The PDK used here is IHP SG13G2 with a modified .lib file: the timing, capacitance and power values were changed, while the .lef, .gds and wire RC files are unchanged. All results below are for the modified .lib, and differ from what the original PDK gives.

`src/rtl/time_keeper_pkg.sv`:
```
// Shared mode encodings and calendar constants for the digital clock blocks.
// Mirrors the TIME-mode constants of the shared clock definitions.
package time_keeper_pkg;

    localparam logic [1:0] M1_TIME  = 2'd0;
    localparam logic [1:0] M1_DATE  = 2'd1;
    localparam logic [1:0] M1_TIMER = 2'd2;
    localparam logic [1:0] M1_ALARM = 2'd3;

    localparam logic [1:0] M2_TIME_G    = 2'd0;
    localparam logic [1:0] M2_TIME_HOUR = 2'd1;
    localparam logic [1:0] M2_TIME_MIN  = 2'd2;
    localparam logic [1:0] M2_TIME_SEC  = 2'd3;

    localparam int HOURS_PER_DAY = 24;
    localparam int MINS_PER_HOUR = 60;

    // Set modes are the TIME sub-modes that pick a field to edit.
    function automatic logic is_set_mode(input logic [1:0] m1, input logic [1:0] m2);
        return (m1 == M1_TIME) && (m2 != M2_TIME_G);
    endfunction

endpackage

```
`src/rtl/time_keeper_sec_tick_gen.sv`:
```
// Once-per-second enable: a divider cleared while run is low that pulses
// tick on its terminal count.
module sec_tick_gen #(
    parameter int CLOCKS_PER_SEC = 100
) (
    input  logic clk,
    input  logic reset,
    input  logic run,
    output logic tick
);

    localparam int W = $clog2(CLOCKS_PER_SEC);
    localparam logic [W-1:0] TERM = W'(CLOCKS_PER_SEC - 1);

    logic [W-1:0] cnt_q, cnt_d;

    always_comb begin
        cnt_d = cnt_q + 1'b1;
        if (!run || cnt_q == TERM) cnt_d = '0;
    end

    always_ff @(posedge clk or posedge reset) begin
        if (reset) cnt_q <= '0;
        else       cnt_q <= cnt_d;
    end

    assign tick = run && (cnt_q == TERM);

endmodule

```
`src/rtl/time_keeper.sv`:
```
// 24-hour time-of-day counter with button-driven field setting and
// registered second/day pulses for downstream alarm and date blocks.
module time_keeper
    import time_keeper_pkg::*;
#(
    parameter int CLOCKS_PER_SEC = 100
) (
    input  logic       clk,
    input  logic       reset,
    input  logic [1:0] mode1,
    input  logic [1:0] mode2,
    input  logic       increase,
    output logic [4:0] hours,
    output logic [5:0] mins,
    output logic [5:0] secs,
    output logic       sec_tick,
    output logic       day_tick
);

    localparam logic [4:0] HOUR_MAX = 5'(HOURS_PER_DAY - 1);
    localparam logic [5:0] MIN_MAX  = 6'(MINS_PER_HOUR - 1);

    logic [4:0] hours_q, hours_d;
    logic [5:0] mins_q, mins_d;
    logic [5:0] secs_q, secs_d;
    logic       sec_tick_q, sec_tick_d;
    logic       day_tick_q, day_tick_d;
    logic       inc_q;
    logic       set_mode, inc_rise, tick;

    assign set_mode = is_set_mode(mode1, mode2);
    assign inc_rise = increase & ~inc_q;

    sec_tick_gen #(.CLOCKS_PER_SEC(CLOCKS_PER_SEC)) u_tick (
        .clk   (clk),
        .reset (reset),
        .run   (!set_mode),
        .tick  (tick)
    );

    // ">= MAX" rather than "== MAX" also scrubs any out-of-range value to 0.
    always_comb begin
        hours_d    = hours_q;
        mins_d     = mins_q;
        secs_d     = secs_q;
        sec_tick_d = tick;
        day_tick_d = 1'b0;
        if (tick) begin
            secs_d = secs_q + 1'b1;
            if (secs_q >= MIN_MAX) begin
                secs_d = '0;
                mins_d = mins_q + 1'b1;
                if (mins_q >= MIN_MAX) begin
                    mins_d  = '0;
                    hours_d = hours_q + 1'b1;
                    if (hours_q >= HOUR_MAX) begin
                        hours_d    = '0;
                        day_tick_d = 1'b1;
                    end
                end
            end
        end else if (set_mode && inc_rise) begin
            case (mode2)
                M2_TIME_HOUR: hours_d = (hours_q >= HOUR_MAX) ? '0 : hours_q + 1'b1;
                M2_TIME_MIN:  mins_d  = (mins_q  >= MIN_MAX)  ? '0 : mins_q + 1'b1;
                M2_TIME_SEC:  secs_d  = (secs_q  >= MIN_MAX)  ? '0 : secs_q + 1'b1;
                default: ;
            endcase
        end
    end

    always_ff @(posedge clk or posedge reset) begin
        if (reset) begin
            hours_q    <= '0;
            mins_q     <= '0;
            secs_q     <= '0;
            sec_tick_q <= 1'b0;
            day_tick_q <= 1'b0;
            inc_q      <= 1'b0;
        end else begin
            hours_q    <= hours_d;
            mins_q     <= mins_d;
            secs_q     <= secs_d;
            sec_tick_q <= sec_tick_d;
            day_tick_q <= day_tick_d;
            inc_q      <= increase;
        end
    end

    assign hours    = hours_q;
    assign mins     = mins_q;
    assign secs     = secs_q;
    assign sec_tick = sec_tick_q;
    assign day_tick = day_tick_q;

endmodule

```
`config.mk`:
```
export PLATFORM = ihp-sg13g2
export DESIGN_NAME = time_keeper
export DESIGN_NICKNAME = d
export VERILOG_FILES = /design/src/rtl/time_keeper_pkg.sv /design/src/rtl/time_keeper_sec_tick_gen.sv /design/src/rtl/time_keeper.sv
export SDC_FILE = /design/constraint.sdc
export NUM_CORES = 1
export LEC_CHECK = 0
export BUFFER_PORTS_ARGS = -buffer_cell sg13g2_buf_2
export CORE_ASPECT_RATIO = 1.4
export CORE_MARGIN = 35
export CORE_UTILIZATION = 35
export CTS_CLUSTER_SIZE = 5
export DETAILED_ROUTE_END_ITERATION = 10
export LIB_FILES = /design/modified/sg13g2_stdcell_typ_1p20V_25C.lib
export MAX_ROUTING_LAYER = Metal4
export SLEW_MARGIN = 20
export SYNTH_ARGS = -nofsm -noshare
export SYNTH_HDL_FRONTEND = slang
export SYNTH_SLANG_ARGS = --single-unit
```
`constraint.sdc`:
```
create_clock -name clk -period 1.13 [get_ports clk]
set_input_delay 0.226 -clock clk [delete_from_list [all_inputs] [get_ports clk]]
set_output_delay 0.226 -clock clk [all_outputs]
set_load 0.05 [all_outputs]
```
`ihp-sg13g2_excerpts/config.mk`:
```
# Excerpt of ihp-sg13g2/config.mk
# The design's config.mk overrides what is set with ?=.
export DONT_USE_CELLS += \
sg13g2_lgcp_1 \
sg13g2_sighold \
sg13g2_slgcp_1 \
sg13g2_dfrbp_2
export IO_PLACER_V ?= Metal2
export IO_PLACER_H ?= Metal3
export CORE_MARGIN ?= 17.5
export PLACE_DENSITY ?= 0.65
export MIN_ROUTING_LAYER    ?= Metal2
export MAX_ROUTING_LAYER    ?= Metal5
```
`ihp-sg13g2_excerpts/tech.lef`:
```
# Excerpt of ihp-sg13g2/lef/sg13g2_tech.lef
LAYER Metal1
  TYPE ROUTING ;
  DIRECTION HORIZONTAL ;
  PITCH 0.42 ;
  WIDTH 0.16 ;
END Metal1
LAYER Metal2
  TYPE ROUTING ;
  DIRECTION VERTICAL ;
  PITCH 0.48 ;
  WIDTH 0.20 ;
END Metal2
LAYER Metal3
  TYPE ROUTING ;
  DIRECTION HORIZONTAL ;
  PITCH 0.42 ;
  WIDTH 0.20 ;
END Metal3
LAYER Metal4
  TYPE ROUTING ;
  DIRECTION VERTICAL ;
  PITCH 0.48 ;
  WIDTH 0.20 ;
END Metal4
LAYER Metal5
  TYPE ROUTING ;
  DIRECTION HORIZONTAL ;
  PITCH 0.42 ;
  WIDTH 0.20 ;
END Metal5
# Excerpt of ihp-sg13g2/lef/sg13g2_stdcell.lef
SITE CoreSite
  CLASS CORE ;
  SIZE 0.48 BY 3.78 ;
END CoreSite
```
`ihp-sg13g2_excerpts/setRC.tcl`:
```
# Excerpt of ihp-sg13g2/setRC.tcl
# kohm/um and pF/um, for estimates until the routed wires are extracted.
set_layer_rc -layer Metal2 -resistance 2.53519E-03 -capacitance 1.69121E-04
set_layer_rc -layer Metal3 -resistance 1.54329E-03 -capacitance 1.82832E-04
set_layer_rc -layer Metal4 -resistance 6.31424E-04 -capacitance 1.66454E-04
set_layer_rc -layer Metal5 -resistance 6.84051E-04 -capacitance 8.57431E-05
set_wire_rc -signal -resistance 2.07259E-03 -capacitance 1.73072E-04
set_wire_rc -clock -resistance 2.48603E-03 -capacitance 1.44812E-04
```
`ihp-sg13g2_excerpts/modified/cells.lib`:
```
/* Modified .lib (not the original IHP SG13G2 values) */
/* Excerpt of the modified library that the flow read. It holds, for a selection of cell families,
   the type with the most instances after synthesis of the first run. It also covers part of the
   worst setup path after layout of the first run. Delay tables are given for some arcs of that
   path, cut to the rows and columns near its slews and loads. Of an arc's conditions, only those
   that set its delay on the path are kept. Further tables are examples, with their first few index
   points only. Everything else is left out. */
/* /design/modified/sg13g2_stdcell_typ_1p20V_25C.lib (modified) */
library (sg13g2_stdcell_typ_1p20V_25C) {
  delay_model : table_lookup;
  capacitive_load_unit (1,pf);
  leakage_power_unit : "1pW";
  time_unit : "1ns";
  voltage_unit : "1V";
  input_threshold_pct_fall : 50;
  input_threshold_pct_rise : 50;
  nom_voltage : 1.2;
  output_threshold_pct_fall : 50;
  output_threshold_pct_rise : 50;
  slew_lower_threshold_pct_fall : 20;
  slew_lower_threshold_pct_rise : 20;
  slew_upper_threshold_pct_fall : 80;
  slew_upper_threshold_pct_rise : 80;
  power_lut_template (POWER_7x7ds1) {
    variable_1 : input_transition_time;
    variable_2 : total_output_net_capacitance;
  }
  lu_table_template (TIMING_DELAY_7x7ds1) {
    variable_1 : input_net_transition;
    variable_2 : total_output_net_capacitance;
  }
  power_lut_template (passive_POWER_7x1ds1) {
    variable_1 : input_transition_time;
  }
  cell (sg13g2_a22oi_1) {
    area : 10.8486;
    cell_leakage_power : 112.481;
    pin (Y) {
      direction : "output";
      function : "!((A1*A2)+(B1*B2))";
      timing () {
        related_pin : "A1";
        timing_sense : negative_unate;
        timing_type : combinational;
        cell_rise (TIMING_DELAY_7x7ds1) {
          index_1 ("0.0186, 0.0966");
          index_2 ("0.001, 0.0234");
          values ( \
            "0.0410972, 0.141018", \
            "0.0623413, 0.166331" \
          );
        }
      }
    }
    pin (A1) {
      direction : "input";
      capacitance : 0.00341397;
    }
    pin (A2) {
      direction : "input";
      capacitance : 0.00340526;
    }
    pin (B1) {
      direction : "input";
      capacitance : 0.00334166;
    }
    pin (B2) {
      direction : "input";
      capacitance : 0.00331693;
    }
  }
  cell (sg13g2_and2_1) {
    area : 9.072;
    cell_leakage_power : 89.4465;
    pin (X) {
      direction : "output";
      function : "(A*B)";
    }
    pin (A) {
      direction : "input";
      capacitance : 0.00282224;
    }
    pin (B) {
      direction : "input";
      capacitance : 0.00281509;
    }
  }
  cell (sg13g2_and2_2) {
    area : 10.8864;
    pin (X) {
      direction : "output";
      function : "(A*B)";
      timing () {
        related_pin : "A";
        timing_sense : positive_unate;
        timing_type : combinational;
        cell_fall (TIMING_DELAY_7x7ds1) {
          index_1 ("0.0966, 0.174, 0.3294");
          index_2 ("0.001, 0.0468");
          values ( \
            "0.120817, 0.193763", \
            "0.150133, 0.225368", \
            "0.192809, 0.27334" \
          );
        }
      }
    }
    pin (A) {
      direction : "input";
      capacitance : 0.00281789;
    }
    pin (B) {
      direction : "input";
      capacitance : 0.00283407;
    }
  }
  cell (sg13g2_buf_1) {
    area : 7.2576;
    cell_leakage_power : 79.4282;
    pin (X) {
      direction : "output";
      function : "A";
      timing () {
        related_pin : "A";
        timing_sense : positive_unate;
        timing_type : combinational;
        cell_rise (TIMING_DELAY_7x7ds1) {
          index_1 ("0.0966, 0.174, 0.3294");
          index_2 ("0.001, 0.0234");
          values ( \
            "0.0896122, 0.161166", \
            "0.112091, 0.184441", \
            "0.143541, 0.21892" \
          );
        }
      }
    }
    pin (A) {
      direction : "input";
      capacitance : 0.00181071;
    }
  }
  cell (sg13g2_dfrbpq_1) {
    area : 48.9888;
    cell_leakage_power : 653.46;
    pin (Q) {
      direction : "output";
      function : "IQ";
    }
    pin (CLK) {
      direction : "input";
      capacitance : 0.00227114;
      internal_power () {
        rise_power (passive_POWER_7x1ds1) {
          index_1 ("0.0186, 0.0966, 0.174");
          values ( \
            "0.0125934, 0.012153, 0.0121831" \
          );
        }
      }
    }
    pin (D) {
      direction : "input";
      capacitance : 0.00116409;
    }
    pin (RESET_B) {
      direction : "input";
      capacitance : 0.00417106;
    }
    ff (IQ,IQN) {
      clear : "RESET_B'";
      clocked_on : "CLK";
      next_state : "D";
    }
  }
  cell (sg13g2_dfrbpq_2) {
    area : 50.8032;
    pin (Q) {
      direction : "output";
      function : "IQ";
      timing () {
        related_pin : "CLK";
        timing_sense : non_unate;
        timing_type : rising_edge;
        cell_fall (TIMING_DELAY_7x7ds1) {
          index_1 ("0.0186, 0.0966, 0.174");
          index_2 ("0.001, 0.0468");
          values ( \
            "0.145113, 0.199377", \
            "0.177805, 0.232006", \
            "0.199829, 0.254026" \
          );
        }
      }
    }
    pin (CLK) {
      direction : "input";
      capacitance : 0.00227883;
    }
    pin (D) {
      direction : "input";
      capacitance : 0.00116709;
    }
    pin (RESET_B) {
      direction : "input";
      capacitance : 0.00420719;
    }
    ff (IQ,IQN) {
      clear : "RESET_B'";
      clocked_on : "CLK";
      next_state : "D";
    }
  }
  cell (sg13g2_inv_1) {
    area : 5.4432;
    cell_leakage_power : 61.7431;
    pin (Y) {
      direction : "output";
      function : "!(A)";
      timing () {
        related_pin : "A";
        timing_sense : negative_unate;
        timing_type : combinational;
        cell_rise (TIMING_DELAY_7x7ds1) {
          index_1 ("0.0186, 0.0966");
          index_2 ("0.001, 0.0234, 0.039");
          values ( \
            "0.0143953, 0.0594278, 0.0896959", \
            "0.0278834, 0.0891653, 0.120639" \
          );
        }
      }
    }
    pin (A) {
      direction : "input";
      capacitance : 0.00324022;
    }
  }
  cell (sg13g2_mux2_1) {
    area : 18.144;
    cell_leakage_power : 199.535;
    pin (X) {
      direction : "output";
      function : "(!S*A0)+(S*A1)";
      timing () {
        related_pin : "S";
        timing_sense : negative_unate;
        timing_type : combinational;
        when : "(A0 * !A1)";
        cell_rise (TIMING_DELAY_7x7ds1) {
          index_1 ("0.0186, 0.0966");
          index_2 ("0.001, 0.0234");
          values ( \
            "0.104006, 0.166324", \
            "0.133977, 0.196388" \
          );
        }
      }
    }
    pin (A0) {
      direction : "input";
      capacitance : 0.00336447;
    }
    pin (A1) {
      direction : "input";
      capacitance : 0.00349038;
    }
    pin (S) {
      direction : "input";
      capacitance : 0.00611088;
    }
  }
  cell (sg13g2_nand2_1) {
    area : 7.2576;
    cell_leakage_power : 100.745;
    pin (Y) {
      direction : "output";
      function : "!(A*B)";
    }
    pin (A) {
      direction : "input";
      capacitance : 0.00282821;
    }
    pin (B) {
      direction : "input";
      capacitance : 0.00291856;
    }
  }
  cell (sg13g2_nand4_1) {
    area : 10.8864;
    pin (Y) {
      direction : "output";
      function : "!(A*B*C*D)";
      timing () {
        related_pin : "A";
        timing_sense : negative_unate;
        timing_type : combinational;
        cell_fall (TIMING_DELAY_7x7ds1) {
          index_1 ("0.0186, 0.0966");
          index_2 ("0.001, 0.0234, 0.039");
          values ( \
            "0.0639993, 0.264555, 0.401761", \
            "0.0932779, 0.301841, 0.439561" \
          );
        }
      }
    }
    pin (A) {
      direction : "input";
      capacitance : 0.00281361;
    }
    pin (B) {
      direction : "input";
      capacitance : 0.00295013;
    }
    pin (C) {
      direction : "input";
      capacitance : 0.00296849;
    }
    pin (D) {
      direction : "input";
      capacitance : 0.00293935;
    }
  }
  cell (sg13g2_nor2_1) {
    area : 7.2576;
    cell_leakage_power : 88.7281;
    pin (Y) {
      direction : "output";
      function : "!(A+B)";
      internal_power () {
        related_pin : "B";
        rise_power (POWER_7x7ds1) {
          index_1 ("0.0186, 0.0966, 0.174");
          index_2 ("0.001, 0.0234, 0.039");
          values ( \
            "0.00287702, 0.00341514, 0.00341837", \
            "0.00276958, 0.0030889, 0.00313465", \
            "0.00296805, 0.00306041, 0.00308493" \
          );
        }
      }
    }
    pin (A) {
      direction : "input";
      capacitance : 0.003588;
    }
    pin (B) {
      direction : "input";
      capacitance : 0.00344449;
    }
  }
  cell (sg13g2_nor3_2) {
    area : 16.3296;
    pin (Y) {
      direction : "output";
      function : "!(A+B+C)";
      timing () {
        related_pin : "A";
        timing_sense : negative_unate;
        timing_type : combinational;
        cell_rise (TIMING_DELAY_7x7ds1) {
          index_1 ("0.0186, 0.0966, 0.174");
          index_2 ("0.001, 0.0468");
          values ( \
            "0.0726132, 0.285494", \
            "0.098686, 0.313946", \
            "0.114166, 0.336552" \
          );
        }
      }
    }
    pin (A) {
      direction : "input";
      capacitance : 0.00679643;
    }
    pin (B) {
      direction : "input";
      capacitance : 0.00678712;
    }
    pin (C) {
      direction : "input";
      capacitance : 0.00657478;
    }
  }
  cell (sg13g2_o21ai_1) {
    area : 9.072;
    cell_leakage_power : 73.4512;
    pin (Y) {
      direction : "output";
      function : "!((A1+A2)*B1)";
      timing () {
        related_pin : "A1";
        timing_sense : negative_unate;
        timing_type : combinational;
        cell_rise (TIMING_DELAY_7x7ds1) {
          index_1 ("0.0186, 0.0966");
          index_2 ("0.001, 0.0234");
          values ( \
            "0.0601573, 0.201264", \
            "0.0858135, 0.230429" \
          );
        }
      }
      internal_power () {
        related_pin : "B1";
        rise_power (POWER_7x7ds1) {
          index_1 ("0.0186, 0.0966, 0.174");
          index_2 ("0.001, 0.0234, 0.039");
          values ( \
            "0.00215767, 0.00281199, 0.00280227", \
            "0.00196227, 0.00251127, 0.00256092", \
            "0.00215119, 0.00232698, 0.0025007" \
          );
        }
      }
    }
    pin (A1) {
      direction : "input";
      capacitance : 0.0028321;
    }
    pin (A2) {
      direction : "input";
      capacitance : 0.0028061;
    }
    pin (B1) {
      direction : "input";
      capacitance : 0.00269609;
    }
  }
  cell (sg13g2_or3_1) {
    area : 12.7008;
    cell_leakage_power : 80.4692;
    pin (X) {
      direction : "output";
      function : "(A+B+C)";
      timing () {
        related_pin : "A";
        timing_sense : positive_unate;
        timing_type : combinational;
        cell_rise (TIMING_DELAY_7x7ds1) {
          index_1 ("0.0186, 0.0966");
          index_2 ("0.001, 0.0234");
          values ( \
            "0.0574552, 0.117655", \
            "0.0938434, 0.154395" \
          );
        }
      }
    }
    pin (A) {
      direction : "input";
      capacitance : 0.00243858;
    }
    pin (B) {
      direction : "input";
      capacitance : 0.00237597;
    }
    pin (C) {
      direction : "input";
      capacitance : 0.0022589;
    }
  }
  cell (sg13g2_xnor2_1) {
    area : 14.5152;
    cell_leakage_power : 225.93;
    pin (Y) {
      direction : "output";
      function : "!(A^B)";
      timing () {
        related_pin : "A";
        timing_sense : non_unate;
        timing_type : combinational;
        cell_rise (TIMING_DELAY_7x7ds1) {
          index_1 ("0.0186, 0.0966");
          index_2 ("0.001, 0.0234, 0.039");
          values ( \
            "0.042429, 0.145404, 0.215551", \
            "0.0639115, 0.170495, 0.240926" \
          );
        }
      }
    }
    pin (A) {
      direction : "input";
      capacitance : 0.00674615;
    }
    pin (B) {
      direction : "input";
      capacitance : 0.00610597;
    }
  }
}
```
# results with the modified .lib
; ---- Yosys cells after proc, flatten, opt, wreduce, memory -nomap -nowiden
; Cells that the tools add are included.
[classes]
addsub = 4
magnitude_cmp = 3
eq_ne = 6
mux = 20
n_bitwise = 2
n_reduce_logical = 14
[op_table]
columns = op, count
row1 = 6-bit 2-to-1 mux, 9
row2 = 5-bit 2-to-1 mux, 6
row3 = "6-bit by 1-bit adder with 6-bit output, second input constant", 2
row4 = "6-bit >= comparator, second input constant", 2
row5 = 2-bit nonzero test, 5
row6 = "7-bit by 1-bit adder with 7-bit output, second input constant", 1
row7 = "7-bit equality test, second input constant", 1
row8 = 7-bit 2-to-1 mux, 1
row9 = "5-bit by 1-bit adder with 5-bit output, second input constant", 1
row10 = "5-bit >= comparator, second input constant", 1
row11 = "2-bit equality test, second input constant", 2
row12 = 1-bit 2-to-1 mux, 4
row13 = "2-bit by 1-bit != test with 1-bit output, second input constant", 2
row14 = 4-bit AND reduction, 1
row15 = 1-bit logical AND, 3
row16 = 3-bit AND reduction, 1
row17 = "2-bit by 1-bit equality test with 1-bit output, second input constant", 1
row18 = 2-bit logical NOT, 1
row19 = 2-bit AND reduction, 1
row20 = 1-bit bitwise AND, 1
row21 = 1-bit logical NOT, 1
row22 = 1-bit logical OR, 1
row23 = 1-bit inverter, 1
[word_totals]
register_bits = 27
out_inout_bits = 19
elab_cells = 56

; ---- Longest topological paths before layout
; Gate-level depths: netlist of the first run.
[depth]
word_depth = 6
ltp_mapped = 7
ltp_nobuf = 5

; ---- Modules after synthesis
; A second synthesis of the first run with hierarchy kept.
[unflattened]
hier_cells = 185
hier_area_um2 = 2964.7
[modules_own_cells]
columns = mod, n_inst, cells_per_inst, area_each_um2, seq_area_each_um2
row1 = time_keeper, 1, 146, 2238.9, 979.8
row2 = sec_tick_gen, 1, 39, 725.8, 342.9

; ---- Worst setup path after synthesis of the first run
; No wires, ideal clock.
[synth_timing]
path_type = reg2reg
from = reg secs_q[3], in the netlist secs[3]
to = reg hours_q[0], in the netlist hours[0]
setup_ns = 0.103
t_arrival_ns = 1.303
setup_slack_ns = -0.275
path_stages_with_launch = 6
path_buffers = 0
period_less_slack_ns = 1.405
path_cell_list = dfrbpq_1 nand3_1 nor2_2 nand4_1 and2_2 mux2_1
[synth_via]
elab_chain_cells = 3
[synth_lines]
columns = element, line
row1 = from (decl), time_keeper.sv:25  ; logic [5:0] secs_q, secs_d;
row2 = from (signal assigned), time_keeper.sv:83  ; secs_q <= secs_d;
row3 = 6-bit >= comparator, time_keeper.sv:50  ; if (secs_q >= MIN_MAX) begin
row4 = 2-bit by 1-bit != test with 1-bit output (no line), n/a
row5 = 4-bit AND reduction (no line), n/a
row6 = to (signal assigned), time_keeper.sv:81  ; hours_q <= hours_d;
row7 = to (decl), time_keeper.sv:23  ; logic [4:0] hours_q, hours_d;
; Every way passes these cells.
; A chain may end at the register's enable or synchronous reset.

; ---- Worst setup path in the final report of the first run
[layout_timing]
from = reg u_tick.cnt_q[4]
to = reg hours_q[0], in the netlist hours[0]
[layout_via]
elab_chain_cells = 4
[layout_lines]
columns = element, line
row1 = from (decl), time_keeper_sec_tick_gen.sv:15  ; logic [W-1:0] cnt_q, cnt_d;
row2 = from (signal assigned), time_keeper_sec_tick_gen.sv:24  ; else cnt_q <= cnt_d;
row3 = 7-bit equality test *, time_keeper_sec_tick_gen.sv:27  ; assign tick = run && (cnt_q == TERM);
row4 = 1-bit logical AND *, time_keeper_sec_tick_gen.sv:27
row5 = 2-bit by 1-bit != test with 1-bit output (no line) / 2-bit nonzero test (equally long branches), n/a
row6 = 4-bit AND reduction (no line), n/a
; Every way passes the cells marked *; elsewhere a longest branch is shown, timed or not.

; ---- Use of the excerpt's cells after synthesis of the first run
[synth_cell_usage]
columns = cell_type, count, total_area_um2
row1 = dfrbpq_1, 27, 1322.7
row2 = o21ai_1, 22, 199.6
row3 = nor2_1, 19, 137.9
row4 = nand2_1, 11, 79.8
row5 = and2_1, 7, 63.5
row6 = nand4_1, 6, 65.3
row7 = a22oi_1, 6, 65.1
row8 = inv_1, 6, 32.7
row9 = xnor2_1, 4, 58.1
row10 = buf_1, 4, 29.0
row11 = mux2_1, 2, 36.3
row12 = or3_1, 1, 12.7
row13 = and2_2, 1, 10.9
row14 = types not in the excerpt (16), 51, 549.8
row15 = total, 167, 2663.3

; ---- Slew, load and delay along the final worst setup path of the first run
; Loads are pin plus wire capacitance. Wire resistance can move a delay away from a plain table lookup.
[layout_launch]
path_type = reg2reg
launch_clk_at_ns = 0.2021
[layout_arcs]
columns = cell_type, pins, edge_in_out, input_wire_delay_ns, in_slew_ns, load_pF, arc_delay_ns, out_arrival_ns
row1 = dfrbpq_2, CLK -> Q, rise -> fall, 0.0000, 0.0477, 0.0103, 0.1683, 0.3704
row2 = nor3_2, A -> Y, fall -> rise, 0.0001, 0.0256, 0.0109, 0.1209, 0.4914
row3 = buf_1, A -> X, rise -> rise, 0.0001, 0.1060, 0.0036, 0.1007, 0.5922
row4 = and4_1, A -> X, rise -> rise, 0.0000, 0.0301, 0.0090, 0.1656, 0.7578
row5 = nand4_1, A -> Y, rise -> fall, 0.0001, 0.0671, 0.0081, 0.1472, 0.9051
row6 = and2_2, A -> X, fall -> fall, 0.0001, 0.1402, 0.0259, 0.1775, 1.0827
row7 = mux2_1, S -> X, fall -> rise, 0.0003, 0.0628, 0.0024, 0.1249, 1.2079
[layout_path_end]
t_arrival_ns = 1.2079
required_time_ns = 1.2362
setup_slack_ns = 0.0283

# results with the modified .lib
==> results.ini, run 1 <==
[power_and_ir_drop]
p_int_w = 0.002513
power_frac_seq_pct = 54.9
powerDensity_nw_per_um2 = 1107
switching_share_pct = 29.42
clockPowerShare_pct = 10.7
p_sw_w = 0.001048
irDropWorstVdd_v = 0.005459
leakage_nw = 214.9
p_total_w = 0.003561
p_comb_share_pct = 34.4

[sta]
fin_crit_sh_pct = 97.50
max_freq_ghz = 0.9077
drv_fanout = 0
worst_slew_pin_slew_ns = 0.1976
setup_violations = 0
drv_slew = 0
fin_crit_ns = 1.102
relSlewSlack_pct = 92.12
hold_viol_final = 0
rsz0062_at_grt = true
whs_ns = 0.1126
finClkSkew_ns = 0.002292

[critical_path]
max_stage_delay_ns = 0.18
critical_path_class = flip-flop to flip-flop
arrival_ns = 1.21
reg2reg_from = u_tick.cnt_q[4]
required_ns = 1.24
cp-startpoint = u_tick.cnt_q[4]
crit_path_start_kind = flip-flop
critPathCaptureType = flip-flop
slowest_stage = and2_2
crit_fanout = 5
r2r_setup_slack_ns = 0.03
crit_chain = nor3_2 > buf_1 > and4_1 > nand4_1 > and2_2 > mux2_1

[floorplanning]
die_w_um = 143.7
rows = 26
coreArea_sq_um = 7218
ios = 26
nWellTaps = 0
dieHeight_um = 173.2
start_util_pct = 36.90
dieArea_sq_um = 24900

[synthesis]
syn_avg_cell_area_sq_um = 15.95
syn-num-nets = 174
synth-main-ff-cell = dfrbpq_1
ys_warn_count = 1
syn_inst = 167
synth_area_leaders = dfrbpq_1 (50%), o21ai_1 (7.5%), nor2_1 (5.2%)
netlist_area_sq_um = 2664
yosysTopAreaCellShare_pct = 49.66
synth-seq-area-share_pct = 49.66
synth_most_common_cell = dfrbpq_1
synthTopCellsByCount = dfrbpq_1 (27), o21ai_1 (22), nor2_1 (19), nand2_1 (11), nand3_1 (10)
ys_types = 29
yosysTopAreaCell = dfrbpq_1
synth-seq-cells = 27

[clocking]
htreeDepth = 2
clk_path_buf_depth = 2
clockRootBuffer = buf_4
cts-hold-fix-buffers = 0
cts_tree = done
clock_sinks = 27
cts_inserted_buffers = 5
clk_latency_ns = 0.20
path_clk_slew_ns = 0.05

[detailed_routing]
num_vias = 1322
dr.pass1.iters = 4
wl_metal2_mm = 2.950
drt_iter0_drc = 48
drcViolationCount = 0
wl_per_cell_um = 22.81
ant_nets = 0
metal4_length_um = 62
wl_metal3_mm = 2.167
finalWirelength_mm = 5.179
viasPerCell = 5.824

[global_routing]
metal3_usage_pct = 4.346
grt_max_degree = 9
busiest_layer = Metal2
grt_use_total_pct = 3.878
use_metal4_pct = 0
gr-total-overflow = 0
antenna_found_initial = 0
grt_pass1_wl_mm = 7.948
grt_pass1_vias = 1296
use_metal2_pct = 7.192

[placed_design]
dp.cells = 215
place_hpwl_mm = 4.098
gp_congestion = 0.6260
numPortBuffers = 25

[layout]
fillers = 467
fin_cells = 227
synthToLayoutAreaGrowth_pct = 20.71
nNetsFinal = 233
drive_above_1_share_pct = 22.47
diodes = 0

[min_path]
min_from = increase
hold_path.class = primary input to flip-flop

[outcome]
status = finished, final reports clean

[run]
maxCapViolCount = 0

state kept, by name, summed over array words and instances (netlist names):
name	cells
day_tick	1
sec_tick	1
u_tick.cnt_q	7
secs	6
inc_q	1
hours	5
mins	6
metrics by stage:
step                area, sq um  setup slack [ns]  utilization, %   TNS, ns
CTS                        3175          0.001326           43.99         0
finish                     3215           0.02827           44.55         0
global route               3215          -0.04630           44.55   -0.3933
detailed placement         3063          -0.02845           42.43   -0.2123
floorplan                  2687           -0.1645               -    -1.021
global placement           3063         -0.006779           42.43  -0.02216
power groups by stage:
stage	registers, W	logic [W]	clock network, W
after global placement	0.00197	0.00121	0
after global routing	0.00197	0.00134	0.000432
after detailed placement	0.00197	0.00123	0
after CTS	0.00195	0.00124	0.000397
final	0.00195	0.00122	0.000382
after floorplan	0.00220	0.000655	0
worst paths after layout:
| check | endpoint | cells past startpoint |
|---|---|---|
| setup / recovery | hours[0] | 6 |
| hold / removal | inc_q | 1 |
| setup reg to reg | hours[0] | 6 |
| hold reg to reg | secs[4] | 1 |
| max in group asynchronous | mins[3] | 3 |
| min in group asynchronous | inc_q | 2 |
critical path: cells and delay by family, from the launching register on:
kind / cells / cell delay (ns)
DFF: 1 / 0.17
buffers and inverters: 1 / 0.10
and+or+nand+nor: 4 / 0.62
muxes: 1 / 0.12
cells by family after synthesis:
family / synth area share, %
AND/OR/NAND/NOR: 27.80
AO/OA/AOI/OAI: 14.03
XOR/XNOR: 3.270
buffers and inverters: 3.883
multiplexers: 1.363
flip-flops: 49.66
layer usage:
layer / vias to the layer above / part of all wire (%)
Metal1: 724 / -
Metal2: 582 / 57
Metal3: 16 / 42
Metal4: 0 / 1.2
Metal5: - / 0
placed cells by master, fill, tap and decap left out, types with 2 or more instances in the layout:
| master | instances |
|---|---|
| nand3_1 | 10 |
| a21oi_1 | 5 |
| nand2b_1 | 5 |
| nand3b_1 | 3 |
| xnor2_1 | 4 |
| inv_1 | 6 |
| o21ai_1 | 22 |
| nand4_1 | 6 |
| buf_4 | 5 |
| mux2_1 | 2 |
| dfrbpq_1 | 16 |
| buf_1 | 34 |
| and3_1 | 3 |
| and2_2 | 2 |
| nand2_1 | 11 |
| a21o_1 | 5 |
| and2_1 | 6 |
| buf_2 | 27 |
| xor2_1 | 2 |
| nor2b_1 | 5 |
| a22oi_1 | 6 |
| nor2_1 | 19 |
| nor3_1 | 3 |
| dfrbpq_2 | 11 |
area by class of cell:
cell class	count	area (sq um)	share of cell area (%)
inverter	6	32.66	1.016
multi-input combinational	127	1252	38.94
timing repair buffer	59	491.7	15.29
sequential	27	1343	41.76
clock buffer	8	96.16	2.991
repair_timing:
item,4_1_cts,5_1_grt
endpoints found under the hold margin,0,0
setup buffers,2,2
pin swaps,6,4
gates resized for setup,1,4
setup endpoints to repair,10,14
Note: power is estimated with default switching activity, not from simulation.
==> inputs of run 2 (changes only) <==
Settings changed: BUFFER_PORTS_ARGS -buffer_cell sg13g2_buf_2 to unset, DONT_BUFFER_PORTS set to 1, GPL_TIMING_DRIVEN set to 0, SETUP_SLACK_MARGIN set to 0.05.
# results with the modified .lib
==> results.ini, run 2 (synthesis results as in run 1) <==
[min_path]
min_path_cells = 0  ; -1
min_from = increase
min_to = inc_q
hold_path.class = primary input to flip-flop

[clocking]
htreeDepth = 2  ; unchanged
path_clk_slew_ns = 0.05  ; about the same
clk_path_buf_depth = 2  ; unchanged
cts-hold-fix-buffers = 0  ; unchanged
clk_latency_ns = 0.21  ; about the same
clock_sinks = 27  ; unchanged
cts_inserted_buffers = 5  ; unchanged
cts_tree = done
clockRootBuffer = buf_4

[sta]
setup_violations = 13  ; +13
max_freq_ghz = 0.8138  ; -10%
drv_slew = 0  ; unchanged
worst_slew_pin_slew_ns = 0.4217  ; +0.2241 ns
fin_crit_ns = 1.229  ; +0.1272 ns
rsz0062_at_grt = true
fin_crit_sh_pct = 108.8  ; +11 points
drv_fanout = 0  ; unchanged
setup_ws_ns = -0.09888  ; -0.1272 ns
whs_ns = 0.03523  ; -0.07736 ns
hold_viol_final = 0  ; unchanged
finClkSkew_ns = 0.004602  ; +0.002310 ns
relSlewSlack_pct = 83.18  ; -8.9 points

[layout]
multi_input_area_sq_um = 1265  ; +1.0%
fin_cells = 203  ; -11%
drive_above_1_share_pct = 22.17  ; -0.30 points
largest_register = u_tick.cnt_q
regArea_sq_um = 1350  ; +0.54%
nNetsFinal = 209  ; -10%
synthToLayoutAreaGrowth_pct = 16.76
fin_area_sq_um = 3110  ; -3.3%
final_cell_mix = buf_1 (23), o21ai_1 (22), nor2_1 (16)
diodes = 0  ; unchanged
fillers = 443  ; -5.1%
layout_commonest_cell = buf_1
largest_reg_flops = 7  ; unchanged

[floorplanning]
die_w_um = 143.7  ; unchanged
nWellTaps = 0  ; unchanged
dieArea_sq_um = 24900  ; unchanged
start_util_pct = 36.90  ; unchanged
ios = 26  ; unchanged
coreArea_sq_um = 7218  ; unchanged
dieHeight_um = 173.2  ; unchanged
rows = 26  ; unchanged

[critical_path]
worstReg2RegEnd = mins[5]
crit_path_start_kind = flip-flop
critical_path_class = flip-flop to flip-flop
reg2reg_from = u_tick.cnt_q[0]
r2r_setup_slack_ns = -0.1  ; -0.13 ns
required_ns = 1.24  ; about the same
arrival_ns = 1.34  ; +0.13 ns
reg2reg_depth = 8  ; +2
crit_fanout = 4  ; -1
critPathCaptureType = flip-flop

[placed_design]
dp.cells = 173  ; -20%
place_ws_ns = -0.4960  ; -0.4676 ns
numPortBuffers = 0  ; -100%
placed_area_sq_um = 2731  ; -11%
gp_congestion = 0.6195  ; -1.0%
place_hpwl_mm = 3.945  ; -3.7%

[outcome]
violations = negative setup slack
status = finished with violations

[detailed_routing]
viasPerCell = 6.227  ; +6.9%
finalWirelength_mm = 5.525  ; +6.7%
metal4_length_um = 60  ; -3.2%
drcViolationCount = 0  ; unchanged
num_vias = 1264  ; -4.4%
wl_metal3_mm = 2.320  ; +7.1%
wl_metal2_mm = 3.144  ; +6.6%
wl_per_cell_um = 27.22  ; +19%
ant_nets = 0  ; unchanged
dr.pass1.iters = 4  ; unchanged
drt_iter0_drc = 43  ; -10%

[global_routing]
grt_max_degree = 9  ; unchanged
grt_use_total_pct = 4.287  ; +0.41 points
grt_pass1_wl_mm = 8.481  ; +6.7%
antenna_found_initial = 0  ; unchanged
gr-total-overflow = 0  ; unchanged
grt_pass1_vias = 1248  ; -3.7%

[power_and_ir_drop]
powerDensity_nw_per_um2 = 1144  ; +3.3%
leakage_nw = 224.8  ; +4.6%
irDropWorstVdd_v = 0.005144  ; -5.8%

[run]
maxCapViolCount = 0  ; unchanged

[run 2: cell types whose count changed in the layout (fill, tap and decap cells not counted), moves of 3 or more]
| cell | previous run | this run |
|---|---|---|
| dfrbpq_1 | 16 | 12 |
| buf_2 | 27 | 9 |
| nor2_1 | 19 | 16 |
| nor2_2 | 1 | 4 |
| dfrbpq_2 | 11 | 15 |
| buf_1 | 34 | 23 |
| buf_8 | 1 | 6 |
[run 2: report_power, final]
group	internal, W	switching [W]
clock	0.000206	0.000194
combinational	0.000469	0.000440
sequential	0.00182	0.000433
[run 2: area by class of cell]
cell class              count  area share (%)
plain buffers               7           3.267
clock buffers               8           3.092
flip-flops and latches     27           43.41
inverters                   6           1.050
repair buffers             28           8.518
multi-input cells         127           40.67
[run 2: routing by layer]
layer	vias to the layer above	global-route usage (%)	share of wire (%)
Metal1	677	-	-
Metal2	572	7.962	57
Metal3	15	4.795	42
Metal4	0	0	1.1
Metal5	-	-	0
[run 2: worst max path at each step]
stage / slack (ns) / to / startpoint
after floorplan: -0.16 / hours[0] / secs[3]
after global placement: -0.47 / hours[0] / secs[3]
after detailed placement: -0.50 / hours[0] / secs[3]
after CTS: -0.04 / mins[5] / u_tick.cnt_q[1]
after global routing: -0.16 / mins[3] / u_tick.cnt_q[0]
final: -0.1 / mins[5] / u_tick.cnt_q[0]
[run 2: worst max-delay path, stage by stage (launching register included)]
cell	delay, ns
dfrbpq_2	0.17
and2_1	0.11
buf_8	0.08
nand4_1	0.15
buf_2	0.14
nor4_2	0.13
nand2b_2	0.17
buf_8	0.12
a21o_1	0.07
[run 2: per-stage QoR]
step / power [W] / util [%] / TNS, ns
after global placement: 0.003023 / 37.23 / -4.447
after global routing: 0.003756 / 43.09 / -1.919
after CTS: 0.003557 / 41.96 / -0.1827
after detailed placement: 0.003046 / 37.83 / -4.896
after floorplan: 0.002855 / - / -1.021
final: 0.003559 / 43.09 / -0.7013
[run 2: what timing repair did]
action / in CTS / in global routing
gates resized for setup: 18 / 9
endpoints found under the hold margin: 0 / 0
setup buffers: 18 / 7
pin swaps: 10 / 11
setup endpoints to repair: 18 / 19
==> inputs of run 3 (changes only) <==
Settings changed: CORE_ASPECT_RATIO 1.4 to unset, CORE_UTILIZATION 35 to 50, PLACE_DENSITY set to 0.7.
# results with the modified .lib
==> results.ini, run 3 (synthesis results as in run 1) <==
[floorplanning]
rows = 18  ; -31%
coreArea_sq_um = 4932  ; -32%
ios = 26  ; unchanged
start_util_pct = 54.01  ; +17 points
die_w_um = 143.0  ; -0.51%
nWellTaps = 0  ; unchanged
dieArea_sq_um = 20440  ; -18%
dieHeight_um = 143.0  ; -17%

[sta]
finClkSkew_ns = 0.01089  ; +0.006290 ns
max_freq_ghz = 0.8459  ; +4.0%
fin_tns_setup_ns = -0.4017  ; +0.2996 ns
relSlewSlack_pct = 83.44  ; +0.25 points
rsz0062_at_grt = true
worst_slew_pin_slew_ns = 0.4153  ; -0.006379 ns
whs_ns = 0.03591  ; +0.0006857 ns
setup_ws_ns = -0.05213  ; +0.04674 ns
drv_fanout = 0  ; unchanged
fin_crit_sh_pct = 104.6  ; -4.1 points
hold_viol_final = 0  ; unchanged
setup_violations = 15  ; +2
fin_crit_ns = 1.182  ; -0.04674 ns
drv_slew = 0  ; unchanged

[layout]
drive_above_1_share_pct = 22.97  ; +0.80 points
diodes = 0  ; unchanged
nNetsFinal = 215  ; +2.9%
largest_reg_flops = 7  ; unchanged
layout_commonest_cell = buf_1
final_cell_mix = buf_1 (26), o21ai_1 (22), nor2_1 (17)
synthToLayoutAreaGrowth_pct = 19.07
fin_util_pct = 64.31  ; +21 points
fin_cells = 209  ; +3.0%
fillers = 246  ; -44%
largest_register = u_tick.cnt_q

[clocking]
clk_latency_ns = 0.21  ; about the same
htreeDepth = 2  ; unchanged
cts_inserted_buffers = 5  ; unchanged
clockRootBuffer = buf_4
path_clk_slew_ns = 0.05  ; about the same
cts_tree = done
clock_sinks = 27  ; unchanged
clk_path_buf_depth = 2  ; unchanged

[detailed_routing]
num_vias = 1361  ; +7.7%
dr.pass1.iters = 4  ; unchanged
drt_iter0_drc = 106  ; +150%
metal4_length_um = 289  ; +380%
wl_per_cell_um = 27.22  ; about the same
ant_nets = 0  ; unchanged
wl_metal2_mm = 3.077  ; -2.1%
wl_metal3_mm = 2.322  ; about the same
viasPerCell = 6.512  ; +4.6%
finalWirelength_mm = 5.689  ; +3.0%
drcViolationCount = 0  ; unchanged

[critical_path]
crit_path_start_kind = flip-flop
arrival_ns = 1.29  ; -0.05 ns
crit_chain = nand3_1 > buf_2 > nor4_2 > nand2b_2 > buf_2 > a21o_1
required_ns = 1.24  ; about the same
critPathCaptureType = flip-flop
slowest_stage = dfrbpq_2
crit_fanout = 5  ; +1
crit_path_frequent_cell = buf_2
critical_path_class = flip-flop to flip-flop
crit_family = simple AND/OR/NAND/NOR gates
path_buf_inv = 2  ; -1
max_stage_delay_ns = 0.25  ; +0.08 ns

[placed_design]
place_ws_ns = -0.4882  ; +0.007817 ns
dp.cells = 173  ; unchanged
place_hpwl_mm = 3.988  ; +1.1%
gp_congestion = 0.6074  ; -2.0%
numPortBuffers = 0  ; unchanged

[outcome]
violations = negative setup slack
status = finished with violations

[global_routing]
antenna_found_initial = 0  ; unchanged
grt_pass1_wl_mm = 8.640  ; +1.9%
gr-total-overflow = 0  ; unchanged
grt_pass1_vias = 1269  ; +1.7%
grt_max_degree = 9  ; unchanged
grt_use_total_pct = 5.236  ; +0.95 points

[power_and_ir_drop]
powerDensity_nw_per_um2 = 1143  ; about the same
irDropWorstVdd_v = 0.01558  ; +200%
leakage_nw = 112.1  ; -50%

[min_path]
hold_path.class = primary input to flip-flop

[run]
maxCapViolCount = 0  ; unchanged

run 3: final cells by class:
cell class / instances / area [sq um] / share of cell area (%)
Clock buffer: 8 / 96.16 / 3.032
Sequential cell: 27 / 1352 / 42.62
Inverter: 6 / 32.66 / 1.030
Multi-Input combinational cell: 127 / 1261 / 39.76
Timing Repair Buffer: 34 / 328.4 / 10.35
Buffer: 7 / 101.6 / 3.204
run 3: metrics by stage:
step | cell area [sq um] | total power [W]
4_1_cts | 3106 | 0.003608
3_5_place_dp | 2731 | 0.003053
2_1_floorplan | 2687 | 0.002855
5_1_grt | 3172 | 0.003803
6_report | 3172 | 0.003626
3_3_place_gp | 2687 | 0.002996
run 3: metal layers:
metal | GRT usage (%) | part of all wire (%) | up-vias
Metal4 | 0 | 5.1 | 0
Metal2 | 9.773 | 54 | 616
Metal1 | - | - | 687
Metal3 | 5.786 | 41 | 58
Metal5 | - | 0 | -
run 3: worst reg2reg max path: cells and delay by family (launching register included):
| kind | cells | stage delay [ns] |
|---|---|---|
| buffers and inverters | 2 | 0.25 |
| AOI/OAI and AO/OA | 1 | 0.07 |
| and+or+nand+nor | 3 | 0.50 |
| DFF | 1 | 0.25 |
run 3: path summary, 6_finish.rpt:
kind                                 start              end  cells after the start  slack (ns)
max                                secs[4]          mins[5]                      6       -0.05
min                               increase            inc_q                      0        0.04
max reg2reg                        secs[4]          mins[5]                      6       -0.05
min reg2reg                u_tick.cnt_q[2]  u_tick.cnt_q[2]                      2        0.30
max in group asynchronous            reset          mins[0]                      3        0.61
min in group asynchronous            reset          mins[4]                      3        0.42
run 3: where the power goes:
group          total [W]  switching (W)  internal (W)
Sequential       0.00225       0.000432       0.00182
Clock           0.000392       0.000186      0.000206
Combinational   0.000982       0.000468      0.000514
run 3: timing repair:
action | CTS | global route
gates cloned | 0 | 0
gates resized for setup | 22 | 10
pin swaps | 11 | 10
setup buffers | 24 | 6
setup endpoints to repair | 18 | 20
hold buffers | 0 | 0
